$ cat config.mk
export PLATFORM = ihp-sg13g2
export DESIGN_NAME = change_dispenser
export DESIGN_NICKNAME = d
export VERILOG_FILES = /design/src/rtl/change_dispenser.sv
export SDC_FILE = /design/constraint.sdc
export NUM_CORES = 1
export LEC_CHECK = 0
export BUFFER_PORTS_ARGS = -buffer_cell sg13g2_buf_2
export CAP_MARGIN = 40
export CORE_MARGIN = 20
export CORE_UTILIZATION = 50
export CTS_CLUSTER_SIZE = 4
export DETAILED_ROUTE_END_ITERATION = 10
export HOLD_SLACK_MARGIN = 0.06
export PLACE_DENSITY = 0.73
export SKIP_LAST_GASP = 1
export SLEW_MARGIN = 25
export SYNTH_ARGS = -nofsm -noshare
export SYNTH_HDL_FRONTEND = slang
export SYNTH_SLANG_ARGS = --single-unit
$ cat constraint.sdc
create_clock -name clk -period 1.5 [get_ports clk]
set_input_delay 0.375 -clock clk [delete_from_list [all_inputs] [get_ports clk]]
set_output_delay 0.375 -clock clk [all_outputs]
set_load 0.03 [all_outputs]
$ cat src/rtl/change_dispenser.sv
// rtl/change_dispenser.sv - greedy dollar/quarter change payout engine with coin inventories
// Optional all-or-nothing payout when CHANGE_EXACT_EN is defined.
module change_dispenser #(
   parameter int PULSE_CYCLES  = 4,
   parameter int GAP_CYCLES    = 4,
   parameter int INIT_DOLLARS  = 15,
   parameter int INIT_QUARTERS = 15
) (
   input  logic        clk,
   input  logic        clr,
   input  logic        start,
   input  logic [11:0] amount,
   input  logic        load_dollar,
   input  logic        load_quarter,
   output logic        dollar_out,
   output logic        quarter_out,
   output logic        busy,
   output logic        done,
   output logic [11:0] shortfall,
   output logic [3:0]  dollar_cnt,
   output logic [3:0]  quarter_cnt
);

   typedef enum logic [2:0] {IDLE, CHECK, SELECT, PULSE, GAP, DONE} state_t;

   state_t      state;
   logic [11:0] rem;
   logic [15:0] timer;
   logic        abort;
   logic        exact_fail;

`ifdef CHANGE_EXACT_EN
   logic [11:0] d_fit;
   logic [11:0] d_use;
   logic [11:0] r2;

   // Exact change needs the dollar-reduced residue to be whole quarters we actually hold.
   always_comb begin
      d_fit      = rem / 12'd100;
      d_use      = (d_fit > {8'd0, dollar_cnt}) ? {8'd0, dollar_cnt} : d_fit;
      r2         = rem - d_use * 12'd100;
      exact_fail = ((r2 % 12'd25) != 12'd0) || ((r2 / 12'd25) > {8'd0, quarter_cnt});
   end
`else
   assign exact_fail = 1'b0;
`endif

   always_ff @(posedge clk or posedge clr) begin
      if (clr) begin
         state       <= IDLE;
         rem         <= 12'd0;
         timer       <= 16'd0;
         abort       <= 1'b0;
         dollar_out  <= 1'b0;
         quarter_out <= 1'b0;
         busy        <= 1'b0;
         done        <= 1'b0;
         shortfall   <= 12'd0;
         dollar_cnt  <= 4'(INIT_DOLLARS);
         quarter_cnt <= 4'(INIT_QUARTERS);
      end else begin
         case (state)
            IDLE: begin
               if (load_dollar)  dollar_cnt  <= 4'd15;
               if (load_quarter) quarter_cnt <= 4'd15;
               if (start) begin
                  rem   <= amount;
                  abort <= 1'b0;
                  busy  <= 1'b1;
                  state <= CHECK;
               end
            end
            CHECK: begin
               abort <= exact_fail;
               state <= SELECT;
            end
            SELECT: begin
               if (!abort && rem >= 12'd100 && dollar_cnt != 4'd0) begin
                  rem        <= rem - 12'd100;
                  dollar_cnt <= dollar_cnt - 4'd1;
                  dollar_out <= 1'b1;
                  timer      <= 16'(PULSE_CYCLES - 1);
                  state      <= PULSE;
               end else if (!abort && rem >= 12'd25 && quarter_cnt != 4'd0) begin
                  rem         <= rem - 12'd25;
                  quarter_cnt <= quarter_cnt - 4'd1;
                  quarter_out <= 1'b1;
                  timer       <= 16'(PULSE_CYCLES - 1);
                  state       <= PULSE;
               end else begin
                  done      <= 1'b1;
                  shortfall <= rem;
                  state     <= DONE;
               end
            end
            PULSE: begin
               if (timer == 16'd0) begin
                  dollar_out  <= 1'b0;
                  quarter_out <= 1'b0;
                  timer       <= 16'(GAP_CYCLES - 1);
                  state       <= GAP;
               end else begin
                  timer <= timer - 16'd1;
               end
            end
            GAP: begin
               if (timer == 16'd0) state <= SELECT;
               else                timer <= timer - 16'd1;
            end
            DONE: begin
               done  <= 1'b0;
               busy  <= 1'b0;
               state <= IDLE;
            end
            default: state <= IDLE;
         endcase
      end
   end

endmodule

After elaboration in Yosys (flattened, before gate mapping):

Index checks and enable logic that the tools add are counted.

* input port bits: 17
* output and inout port bits: 24
* bits in registers: 56

* bitwise logic cells: 2
* order comparisons: 2
* multiplexer cells: 35
* eq/ne operators: 16
* add/subtract/negate cells: 5
* reduce and logical (&&, ||, !) cells: 26

Operators by type and width (number)
* 2-to-1 mux 16 bit: 4
* case mux 16 bit (3 select lines): 1
* 2-to-1 mux 12 bit: 3
* case mux 12 bit (2 select lines): 1
* AND reduction 3 bit: 7
* 2-to-1 mux 4 bit: 5
* inequality test 2 bit (second input constant): 10
* zero test 16 bit: 1
* case mux 4 bit (2 select lines): 2
* subtractor 16 x 1 -> 16 bit (second input constant): 1
* 2-to-1 mux 3 bit: 5
* case mux 3 bit (5 select lines): 1
* >= comparator 12 x 5 -> 1 bit (second input constant): 1
* >= comparator 12 x 7 -> 1 bit (second input constant): 1
* subtractor 12 x 5 -> 12 bit (second input constant): 1
* subtractor 12 x 7 -> 12 bit (second input constant): 1
* case mux 1 bit (2 select lines): 5
* nonzero test 2 bit: 5
* 2-to-1 mux 1 bit: 8
* AND reduction 4 bit: 2
* nonzero test 4 bit: 2
* subtractor 4 x 1 -> 4 bit (second input constant): 2
* == test 3 x 2 -> 1 bit (second input constant): 2
* == test 3 bit (second input constant): 2
* 8 further kinds: 13

Longest topological paths before layout:

Gate-level depths: netlist of run 1.

* depth in word-level cells: 6
* gate-level depth with buffers: 10
* mapped depth without buffers: 6

Worst setup path before layout of run 1:

Ideal clock, no wire load.

* kind: reg-to-reg
* from: reg quarter_cnt[0]
* to: reg timer[12]
* stages on the path, launching flop included: 9
* data arrival time: 1.214 ns
* period minus slack after synthesis: 1.341 ns
* required time: 1.373 ns
* setup slack: 0.159 ns
* cell sequence: dfrbpq_1 inv_1 nor4_1 a21o_1 buf_2 a21oi_1 nand2b_2 buf_4 o21ai_1

* word-level cells in the longest chain between the ends: 4

Ends and longest elaborated chain
* from (decl): RTL line 21 `output logic [3:0] quarter_cnt`
* from (signal assigned): RTL line 60 `quarter_cnt <= 4'(INIT_QUARTERS);`
* from (signal assigned): RTL line 86 `quarter_cnt <= quarter_cnt - 4'd1;`
* nonzero test 4 bit: RTL line 84 `end else if (!abort && rem >= 12'd25 && quarter_cnt != 4'd0) begin`
* logical AND 1 bit: RTL line 84
* inequality test 3 bit (no source line)
* AND reduction 3 bit (no source line)
* to (signal assigned): RTL line 82 `timer <= 16'(PULSE_CYCLES - 1);`
* to (signal assigned): RTL line 88 `timer <= 16'(PULSE_CYCLES - 1);`
* to (signal assigned): RTL line 100 `timer <= 16'(GAP_CYCLES - 1);`
* to (decl): RTL line 28 `logic [15:0] timer;`

Every way passes these cells.
A chain may end at the register's enable or synchronous reset.

Final worst setup path of run 1:

* from: reg timer[1]
* to: reg timer[4]

* word-level cells in the longest chain between the ends: 3

Ends and longest elaborated chain
* subtractor 16 x 1 -> 16 bit / zero test 16 bit (equally long branches)
* 2-to-1 mux 16 bit (tied with other cells): RTL line 107 `if (timer == 16'd0) state <= SELECT;`
* case mux 16 bit (3 select lines) / AND reduction 3 bit (equally long branches)

Parallel ways exist; a longest one is shown, timed or not. The select of a mux whose other input is x is not followed.

==> flow_metrics.env, run 1 <==
export IMPL_synth_simple_area_share_pct=19.83
export IMPL_num_vias=2944
export IMPL_port_buffers=40
export IMPL_first_global_vias=2903
export IMPL_wl_metal2_um=5643
export IMPL_antenna_found_initial=0
export IMPL_hold_path_startpoint="shortfall[4]"
export IMPL_firstDrtPassIters=4
export IMPL_syn_area_sq_um=5728
export IMPL_start_util_pct=52.67
export IMPL_syn_inst=372
export IMPL_finalSetupViolCount=0
export IMPL_syn_num_nets=389
export IMPL_num_antenna_cells=0
export IMPL_maxCapViolCount=0
export IMPL_relSlewSlack_pct=85.72
export IMPL_synth_warnings=1
export IMPL_synthMuxAreaShare_pct=4.182
export IMPL_crit_chain="nor4_2 -> nand3_1 -> or2_2 -> a21o_1 -> buf_1 -> a22oi_1 -> o21ai_1"
export IMPL_die_area_sq_um=21620
export IMPL_hpwl_um=8742
export IMPL_worstReg2RegStart="timer[1]"
export IMPL_critPathMaxFanout=7
export IMPL_holdCritPathClass="register to register"
export IMPL_grt_usage_pct=7.084
export IMPL_hold_path_end="shortfall[4]"
export IMPL_fill_cells=604
export IMPL_drv_fanout=0
export IMPL_wl_per_cell_um=24.11
export IMPL_cp_start_kind="register"
export IMPL_first_iter_violations=168
export IMPL_clk_latency_ps=240
export IMPL_period_minus_slack_ps=1395
export IMPL_seq_area_frac_synth_pct=47.05
export IMPL_yosysTopAreaCell="dfrbpq_1"
export IMPL_slowest_delay_ps=220
export IMPL_wirelength_um=11190
export IMPL_wl_metal3_um=5216
export IMPL_setup_ws_ps=104.5
export IMPL_synth_cell_types=33
export IMPL_grt_pass1_wl_um=17500
export IMPL_clkSlewWorstSetupHoldPaths_ps=50
export IMPL_slew_violations=0
export IMPL_crit_arrival_ps=1520
export IMPL_die_x_um=147.0
export IMPL_power_density_nw_per_um2=826.5
export IMPL_pre_cts_slack_ps=54.61
export IMPL_cts_hold_buf=0
export IMPL_yosys_register_bits=55
export IMPL_syn2layout_area_growth_pct=14.06
export IMPL_r2r_end="timer[4]"
export IMPL_tightest_slew_ps=358.0
export IMPL_cts_buffers=9
export IMPL_fp_row_count=27
export IMPL_hold_viol_final=0
export IMPL_ant_nets=0
export IMPL_critPathCaptureType="register"
export IMPL_cts_sinks=55
export IMPL_status="finished, final reports clean"
export IMPL_synth_top_cell_area_share_pct=47.05
export IMPL_via_per_inst=6.345
export IMPL_fin_crit_sh_pct=93.03
export IMPL_synth_area_top_cells="dfrbpq_1 47%, o21ai_1 9.2%, a21oi_1 4.4%, a22oi_1 4.2%, nor2_1 3.5%"
export IMPL_rsz0062_at_grt="false"
export IMPL_grt_overflow_total=0
export IMPL_r2r_slack_ps=100
export IMPL_gp_congestion=0.4934
export IMPL_cts_tree="done"
export IMPL_cts_buffer_depth=2
export IMPL_reg2reg_depth=7
export IMPL_drive_gt1_share_pct=15.73
export IMPL_coreArea_sq_um=10880
export IMPL_ir_worst_vdd_uv=9970
export IMPL_syn_area_per_cell_sq_um=15.40
export IMPL_cts_htree_levels=3
export IMPL_ioPinCount=41
export IMPL_grt_max_degree=9
export IMPL_die_h_um=147.0
export IMPL_critPathSlowestCell="dfrbpq_1"
export IMPL_skew_ps=7.405
export IMPL_hold_depth=2
export IMPL_nWellTaps=0
export IMPL_cts_root_buffer="buf_4"
export IMPL_synth_compound_area_share_pct=22.23
export IMPL_crit_required_ps=1620
export IMPL_dr_wl_metal4_um=296
export IMPL_route_detailed_drc=0
export IMPL_synth_xor_xnor_area_share_pct=0.2534
export IMPL_tns_ps=0
export IMPL_max_freq_mhz=716.6
export IMPL_nets=482
export IMPL_synth_comb_area_leader="compound AO/OA/AOI/OAI gates"
export IMPL_p_leak_nw=300.4
export IMPL_crit_type="register to register"
## cell usage after synthesis
library cell / instances
nor4_1: 4
o21ai_1: 58
buf_2: 4
and2_1: 13
nor2_1: 28
a21oi_2: 3
a22oi_1: 22
nor2b_1: 4
nand2b_1: 11
inv_1: 34
buf_4: 4
a21o_1: 12
a221oi_1: 4
nand3b_1: 1
or3_1: 1
or2_1: 2
nand3_1: 6
nor4_2: 3
dfrbpq_1: 55
xor2_1: 1
buf_8: 2
mux2_1: 11
nand2_2: 2
and3_1: 1
buf_1: 6
and4_1: 1
nand2_1: 26
or3_2: 1
nor3_1: 13
nand4_1: 8
a21oi_1: 28
nand2b_2: 1
mux2_2: 2
## report_power, final
part           total (W)  switching, W  internal (W)
Clock           0.000538      0.000314      0.000224
Sequential       0.00276      0.000244       0.00251
Combinational    0.00211       0.00128      0.000830
Total            0.00540       0.00183       0.00357
## flip-flops by register name, summed over array words and instances (netlist names)
signal / flops
rem: 12
state: 3
dollar_out: 1
quarter_cnt: 4
timer: 16
dollar_cnt: 4
busy: 1
quarter_out: 1
shortfall: 12
done: 1
## metal layers
layer	up-vias	track usage (%)	share of wire, %
Metal1	1542	-	-
Metal2	1346	17.06	50
Metal3	54	11.79	47
Metal4	2	0.1070	2.6
Metal5	-	0	0.26
## cell type report
class	instances	area, sq um	area share, %
flip-flops and latches	55	2694	41.24
multi-input cells	267	2678	40.99
repair buffers	98	838.3	12.83
inverters	34	186.9	2.860
clock buffers	9	130.6	1.999
clock inverters	1	5.443	0.08331
## worst max-delay path by stage
stage                    from         to  slack [ps]  depth (start not counted)
2_1_floorplan  quarter_cnt[0]  timer[12]         160                          8
3_3_place_gp   quarter_cnt[1]   timer[5]         110                          7
3_5_place_dp   quarter_cnt[1]   timer[7]          50                          7
4_1_cts        quarter_cnt[1]   timer[4]          30                          7
5_1_grt              timer[1]  timer[13]           7                          7
6_report             timer[1]   timer[4]         100                          7
## kinds of logic (layout without fill, tap and decap cells)
| kind of cell | count (synthesis) | count (layout) |
|---|---|---|
| and+or+nand+nor | 126 | 126 |
| AOI/OAI and AO/OA | 127 | 127 |
| buffers and inverters | 50 | 142 |
| DFF | 55 | 55 |
| xor gates and xnor gates | 1 | 1 |
| muxes | 13 | 13 |
## timing repair
item,4_1_cts,5_1_grt
resized for setup,0,3
endpoints found under the setup margin,0,16
hold endpoints to repair,0,0
setup buffers,0,7
## layout by cell type, fill, tap and decap left out, drive strengths merged
cell type and instances:
nand2 28, nand2b 12, inv 35, buf 107
or2 2, and3 1, nand4 8, a22oi 22
or3 2, nand3 6, nand3b 1, a21oi 31
and2 13, and4 1, a221oi 4, xor2 1
o21ai 58, nor4 7, a21o 12, nor3 13
nor2 28, mux2 13, dfrbpq 55, nor2b 4
## worst max-delay path, delay by kind of cell, from the launching register on
family,cells,cell delay [ps]
flip-flops,1,220
AND/OR/NAND/NOR,3,560
buffers and inverters,1,150
AO/OA/AOI/OAI,3,350
## metrics by stage
stage / instances / instance area (sq um) / utilization (%) / total power (W) / hold slack [ps]
2_1_floorplan: 372 / 5730 / - / 0.004215 / 261.7
3_3_place_gp: 447 / 6332 / 58.22 / 0.004770 / 271.7
3_5_place_dp: 447 / 6332 / 58.22 / 0.004808 / 279.3
4_1_cts: 457 / 6468 / 59.48 / 0.005342 / 280.0
5_1_grt: 464 / 6534 / 60.08 / 0.005703 / 278.6
6_report: 464 / 6534 / 60.08 / 0.005400 / 287.4
Power figures use the tool's default switching activity.
==> inputs of run 2 (changes only) <==
--- a/config.mk
+++ b/config.mk
@@ -7,12 +7,15 @@
 export LEC_CHECK = 0
 export BUFFER_PORTS_ARGS = -buffer_cell sg13g2_buf_2
 export CAP_MARGIN = 40
+export CELL_PAD_IN_SITES_DETAIL_PLACEMENT = 1
+export CELL_PAD_IN_SITES_GLOBAL_PLACEMENT = 2
 export CORE_MARGIN = 20
-export CORE_UTILIZATION = 50
+export CORE_UTILIZATION = 35
+export CTS_BUF_LIST = sg13g2_buf_16
 export CTS_CLUSTER_SIZE = 4
 export DETAILED_ROUTE_END_ITERATION = 10
 export HOLD_SLACK_MARGIN = 0.06
-export PLACE_DENSITY = 0.73
+export PLACE_DENSITY = 0.77
 export SKIP_LAST_GASP = 1
 export SLEW_MARGIN = 25
 export SYNTH_ARGS = -nofsm -noshare
==> run 2 against run 1 <==
Utilization down 17 points. Power grew 15%. Clock-buffer cell count stayed put. Sequential power barely moved. Non-clock buffer count is 8 higher. Sequential cell count is the same. First-iteration DRC count decreased by 39%. Fmax decreased by 4.0%. Critical path type unchanged. Highest routed layer is now Metal4.
==> flow_metrics.env, run 2 (synthesis results as in run 1) <==
export IMPL_regMostFlops="timer"
export IMPL_largestRegisters="timer: 16 flops, rem: 12 flops, shortfall: 12 flops"
export IMPL_drv_fanout=0
export IMPL_tightest_slew_ps=285.2
export IMPL_grt_overflow_total=0
export IMPL_p_leak_nw=561.4
export IMPL_clk_latency_ps=170
export IMPL_nWellTaps=0
export IMPL_hold_viol_final=0
export IMPL_netSwitchingFraction_pct=32.25
export IMPL_dr_wl_metal4_um=122
export IMPL_ant_nets=0
export IMPL_cts_hold_buf=0
export IMPL_pre_cts_slack_ps=34.54
export IMPL_wl_metal3_um=6095
export IMPL_crit_type="register to register"
export IMPL_crit_arrival_ps=1490
export IMPL_num_antenna_cells=0
export IMPL_period_minus_slack_ps=1454
export IMPL_critPathMaxFanout=6
export IMPL_maxCapViolCount=0
export IMPL_clockPowerShare_pct=20.8
export IMPL_cts_buffer_depth=2
export IMPL_combPwrFrac_pct=34.7
export IMPL_top_layer_used="Metal4"
export IMPL_gp_congestion=0.5019
export IMPL_port_buffers=40
export IMPL_first_global_vias=3217
export IMPL_first_iter_violations=103
export IMPL_wl_metal2_um=6894
export IMPL_cp_start_kind="register"
export IMPL_die_x_um=167.9
export IMPL_largest_reg_flops=16
export IMPL_totalPowerFinal_w=0.006236
export IMPL_layout_commonest_cell="o21ai_1"
export IMPL_skew_ps=8.403
export IMPL_start_util_pct=35.96
export IMPL_multiInputGateArea_sq_um=2687
export IMPL_clkSlewWorstSetupHoldPaths_ps=30
export IMPL_max_freq_mhz=688.0
export IMPL_relSlewSlack_pct=88.62
export IMPL_die_area_sq_um=28200
export IMPL_num_vias=2992
export IMPL_finalHoldWorstSlack_ps=279.6
export IMPL_grt_pass1_wl_um=20840
export IMPL_finalSetupViolCount=0
export IMPL_antenna_found_initial=0
export IMPL_grt_usage_pct=6.443
export IMPL_ir_worst_vdd_uv=6954
export IMPL_firstDrtPassIters=4
export IMPL_ioPinCount=41
export IMPL_wl_per_cell_um=27.78
export IMPL_power_switching_w=0.002011
export IMPL_drive_gt1_share_pct=15.89
export IMPL_place_area_sq_um=6350
export IMPL_cts_htree_levels=3
export IMPL_final_area_sq_um=6864
export IMPL_p_int_w=0.004225
export IMPL_power_density_nw_per_um2=908.6
export IMPL_ff_latch_area_sq_um=2694
export IMPL_status="finished, final reports clean"
export IMPL_wirelength_um=13110
export IMPL_holdCritPathClass="register to register"
export IMPL_final_cell_mix="58 x o21ai_1, 56 x buf_1, 55 x dfrbpq_1"
export IMPL_die_h_um=167.9
export IMPL_fin_util_pct=43.10
export IMPL_route_detailed_drc=0
export IMPL_cts_tree="done"
export IMPL_hpwl_um=10110
export IMPL_coreArea_sq_um=15930
export IMPL_fin_crit_sh_pct=96.91
export IMPL_slew_violations=0
export IMPL_fp_row_count=33
export IMPL_fill_cells=1122
export IMPL_crit_required_ps=1540
export IMPL_critPathCaptureType="register"
export IMPL_via_per_inst=6.339
export IMPL_nets=490
export IMPL_cts_buffers=9
export IMPL_setup_ws_ps=46.42
export IMPL_syn2layout_area_growth_pct=19.83
export IMPL_cts_sinks=55
export IMPL_grt_max_degree=9
export IMPL_cts_root_buffer="buf_16"
export IMPL_p_seq_share_pct=44.5
==> run 2: cell types whose count changed in the layout (fill, tap and decap cells not counted), moves of 2 or more <==
cell	before	now
buf_16	0	9
buf_4	11	4
buf_1	50	56
buf_2	44	46
buf_8	2	0
==> run 2: what timing repair did <==
action	CTS	global route
endpoints found under the setup margin	0	36
gates resized for setup	0	5
setup buffers	0	10
==> run 2: power groups by stage <==
stage	registers [W]	logic (W)	clock network [W]
floorplan	0.00277	0.00145	0
global placement	0.00278	0.00208	0
detailed placement	0.00279	0.00211	0
CTS	0.00278	0.00214	0.00132
global route	0.00282	0.00244	0.00136
finish	0.00278	0.00216	0.00130
==> run 2: area by class of cell <==
| class | count | area share, % |
|---|---|---|
| inverter | 34 | 2.723 |
| clock buffer | 9 | 5.948 |
| multi-input combinational | 267 | 39.15 |
| clock inverter | 1 | 0.07930 |
| timing repair buffer | 106 | 12.85 |
| sequential | 55 | 39.25 |
==> run 2: layer usage <==
metal / global-route usage, % / up-vias
Metal1: - / 1562
Metal2: 15.73 / 1397
Metal3: 10.63 / 33
Metal4: 0 / 0
Metal5: 0 / -
==> run 2: worst paths after layout <==
kind	startpoint	to	slack [ps]	depth (start not counted)
max	rem[2]	rem[6]	50	8
min	shortfall[0]	shortfall[0]	280	2
max reg2reg	rem[2]	rem[6]	50	8
min reg2reg	shortfall[0]	shortfall[0]	280	2
max in group asynchronous	clr	quarter_cnt[0]	650	4
min in group asynchronous	clr	rem[10]	490	2
==> run 2: stage by stage <==
stage | instances | TNS, ps
4_1_cts | 462 | 0
2_1_floorplan | 372 | 0
3_5_place_dp | 452 | 0
6_report | 472 | 0
5_1_grt | 472 | -296.4
3_3_place_gp | 452 | 0
==> run 2: worst max-delay path: stages, from the launching register on <==
cell and delay, ps:
dfrbpq_1 200, nor4_2 190, o21ai_1 190, buf_1 120
nand2_2 60, buf_1 160, mux2_1 220, o21ai_1 110
a221oi_1 80
==> inputs of run 3 (changes only) <==
--- a/config.mk
+++ b/config.mk
@@ -16,6 +16,7 @@
 export DETAILED_ROUTE_END_ITERATION = 10
 export HOLD_SLACK_MARGIN = 0.06
 export PLACE_DENSITY = 0.77
+export REMOVE_ABC_BUFFERS = 1
 export SKIP_LAST_GASP = 1
 export SLEW_MARGIN = 25
 export SYNTH_ARGS = -nofsm -noshare
==> run 3 against run 2 <==
Wire length decreased by 1.2%. Sequential cell count did not move. Non-clock buffer count is 3 lower. Register-to-register slack better by 30 ps. Utilization decreased by 0.23 points. Via count is 1.3% lower. Clock-buffer cell count is the same. Highest routed layer unchanged.
==> flow_metrics.env, run 3 (synthesis results as in run 1) <==
export IMPL_reg2reg_depth=7
export IMPL_wirelength_um=12950
export IMPL_worst_path_stages=7
export IMPL_coreArea_sq_um=15930
export IMPL_crit_required_ps=1530
export IMPL_cts_buffer_depth=2
export IMPL_fill_cells=1149
export IMPL_fin_crit_sh_pct=95.16
export IMPL_ant_nets=0
export IMPL_grt_pass1_wl_um=20760
export IMPL_period_minus_slack_ps=1427
export IMPL_antenna_found_initial=0
export IMPL_grt_usage_pct=6.355
export IMPL_wl_per_cell_um=27.62
export IMPL_hpwl_um=10210
export IMPL_crit_family="simple AND/OR/NAND/NOR gates"
export IMPL_ff_latch_area_sq_um=2694
export IMPL_r2r_end="quarter_cnt[3]"
export IMPL_cts_sinks=55
export IMPL_maxCapViolCount=0
export IMPL_nets=487
export IMPL_cp_start_kind="register"
export IMPL_clk_latency_ps=160
export IMPL_die_x_um=167.9
export IMPL_cts_htree_levels=3
export IMPL_hold_path_startpoint="shortfall[10]"
export IMPL_largest_reg_flops=16
export IMPL_first_iter_violations=121
export IMPL_relSlewSlack_pct=89.41
export IMPL_tightest_slew_ps=265.6
export IMPL_max_freq_mhz=700.6
export IMPL_setup_ws_ps=72.57
export IMPL_firstDrtPassIters=4
export IMPL_cts_buffers=9
export IMPL_hold_depth=2
export IMPL_fp_row_count=33
export IMPL_fin_util_pct=42.87
export IMPL_start_util_pct=35.96
export IMPL_drv_fanout=0
export IMPL_route_detailed_drc=0
export IMPL_ir_worst_vdd_uv=8643
export IMPL_first_global_vias=3265
export IMPL_regMostFlops="timer"
export IMPL_crit_chain="nor4_2 -> o21ai_1 -> a21oi_2 -> buf_1 -> and2_1 -> nand4_1 -> a22oi_1"
export IMPL_final_cell_mix="58 x o21ai_1, 55 x dfrbpq_1, 51 x buf_1"
export IMPL_nWellTaps=0
export IMPL_crit_arrival_ps=1460
export IMPL_cts_tree="done"
export IMPL_p_leak_nw=560.6
export IMPL_num_antenna_cells=0
export IMPL_slowest_delay_ps=210
export IMPL_largestRegisters="timer: 16 flops, rem: 12 flops, shortfall: 12 flops"
export IMPL_grt_overflow_total=0
export IMPL_path_buf_inv=1
export IMPL_worstReg2RegStart="rem[2]"
export IMPL_syn2layout_area_growth_pct=19.20
export IMPL_skew_ps=4.564
export IMPL_pre_cts_slack_ps=-43.75
export IMPL_layout_commonest_cell="o21ai_1"
export IMPL_crit_type="register to register"
export IMPL_critPathSlowestCell="dfrbpq_1"
export IMPL_port_buffers=40
export IMPL_drive_gt1_share_pct=15.99
export IMPL_die_area_sq_um=28200
export IMPL_finalSetupViolCount=0
export IMPL_via_per_inst=6.296
export IMPL_ioPinCount=41
export IMPL_gp_congestion=0.5009
export IMPL_cts_root_buffer="buf_16"
export IMPL_r2r_slack_ps=70
export IMPL_power_density_nw_per_um2=910.0
export IMPL_clkSlewWorstSetupHoldPaths_ps=20
export IMPL_holdCritPathClass="register to register"
export IMPL_hold_viol_final=0
export IMPL_critPathMaxFanout=5
export IMPL_critPathCaptureType="register"
export IMPL_num_vias=2953
export IMPL_slew_violations=0
export IMPL_status="finished, final reports clean"
export IMPL_hold_path_end="shortfall[10]"
export IMPL_multiInputGateArea_sq_um=2676
export IMPL_die_h_um=167.9
export IMPL_cts_hold_buf=0
export IMPL_grt_max_degree=9
## run 3: per-layer routing
layer | up-vias | GRT usage [%] | routed length (um)
Metal4 | 0 | 0 | 33
Metal2 | 1388 | 15.03 | 6752
Metal3 | 11 | 10.85 | 6165
Metal5 | - | 0 | 0
Metal1 | 1554 | - | -
## run 3: cell type report
type	count	share of cell area [%]
sequential	55	39.46
multi-input combinational	267	39.20
timing repair buffer	103	12.57
clock buffer	9	5.979
inverter	34	2.711
clock inverter	1	0.07972
## run 3: tightest hold or removal path: stages, from the launching register on
cell and delay (ps):
dfrbpq_1 170, nand2_1 40, o21ai_1 40
## run 3: power by group
group | internal, W | total, W | switching (W)
combinational | 0.000803 | 0.00215 | 0.00135
sequential | 0.00253 | 0.00276 | 0.000235
clock | 0.000874 | 0.00130 | 0.000426
total | 0.00420 | 0.00621 | 0.00201
## run 3: what timing repair did
action,CTS,global route
resized for setup,1,1
setup buffers,0,7
cloned,0,0
pin swaps,0,4
endpoints found under the setup margin,13,17
## run 3: worst max-delay path by stage
stage / startpoint / end / slack [ps]
floorplan: state[0] / shortfall[2] / -60
global route: timer[5] / timer[3] / -30
detailed placement: quarter_cnt[1] / timer[3] / -40
CTS: rem[2] / rem[5] / 50
global placement: quarter_cnt[1] / timer[3] / 50
finish: rem[2] / quarter_cnt[3] / 70
## run 3: per-stage QoR
step	power, W	instance area [sq um]	TNS (ps)	hold slack, ps	cells
5_1_grt	0.006589	6828	-206.9	302.5	469
2_1_floorplan	0.004084	5543	-2761	261.7	356
3_5_place_dp	0.004901	6349	-192.0	277.4	452
4_1_cts	0.006236	6773	0	284.2	462
6_report	0.006213	6828	0	280.0	469
3_3_place_gp	0.004863	6349	0	272.4	452
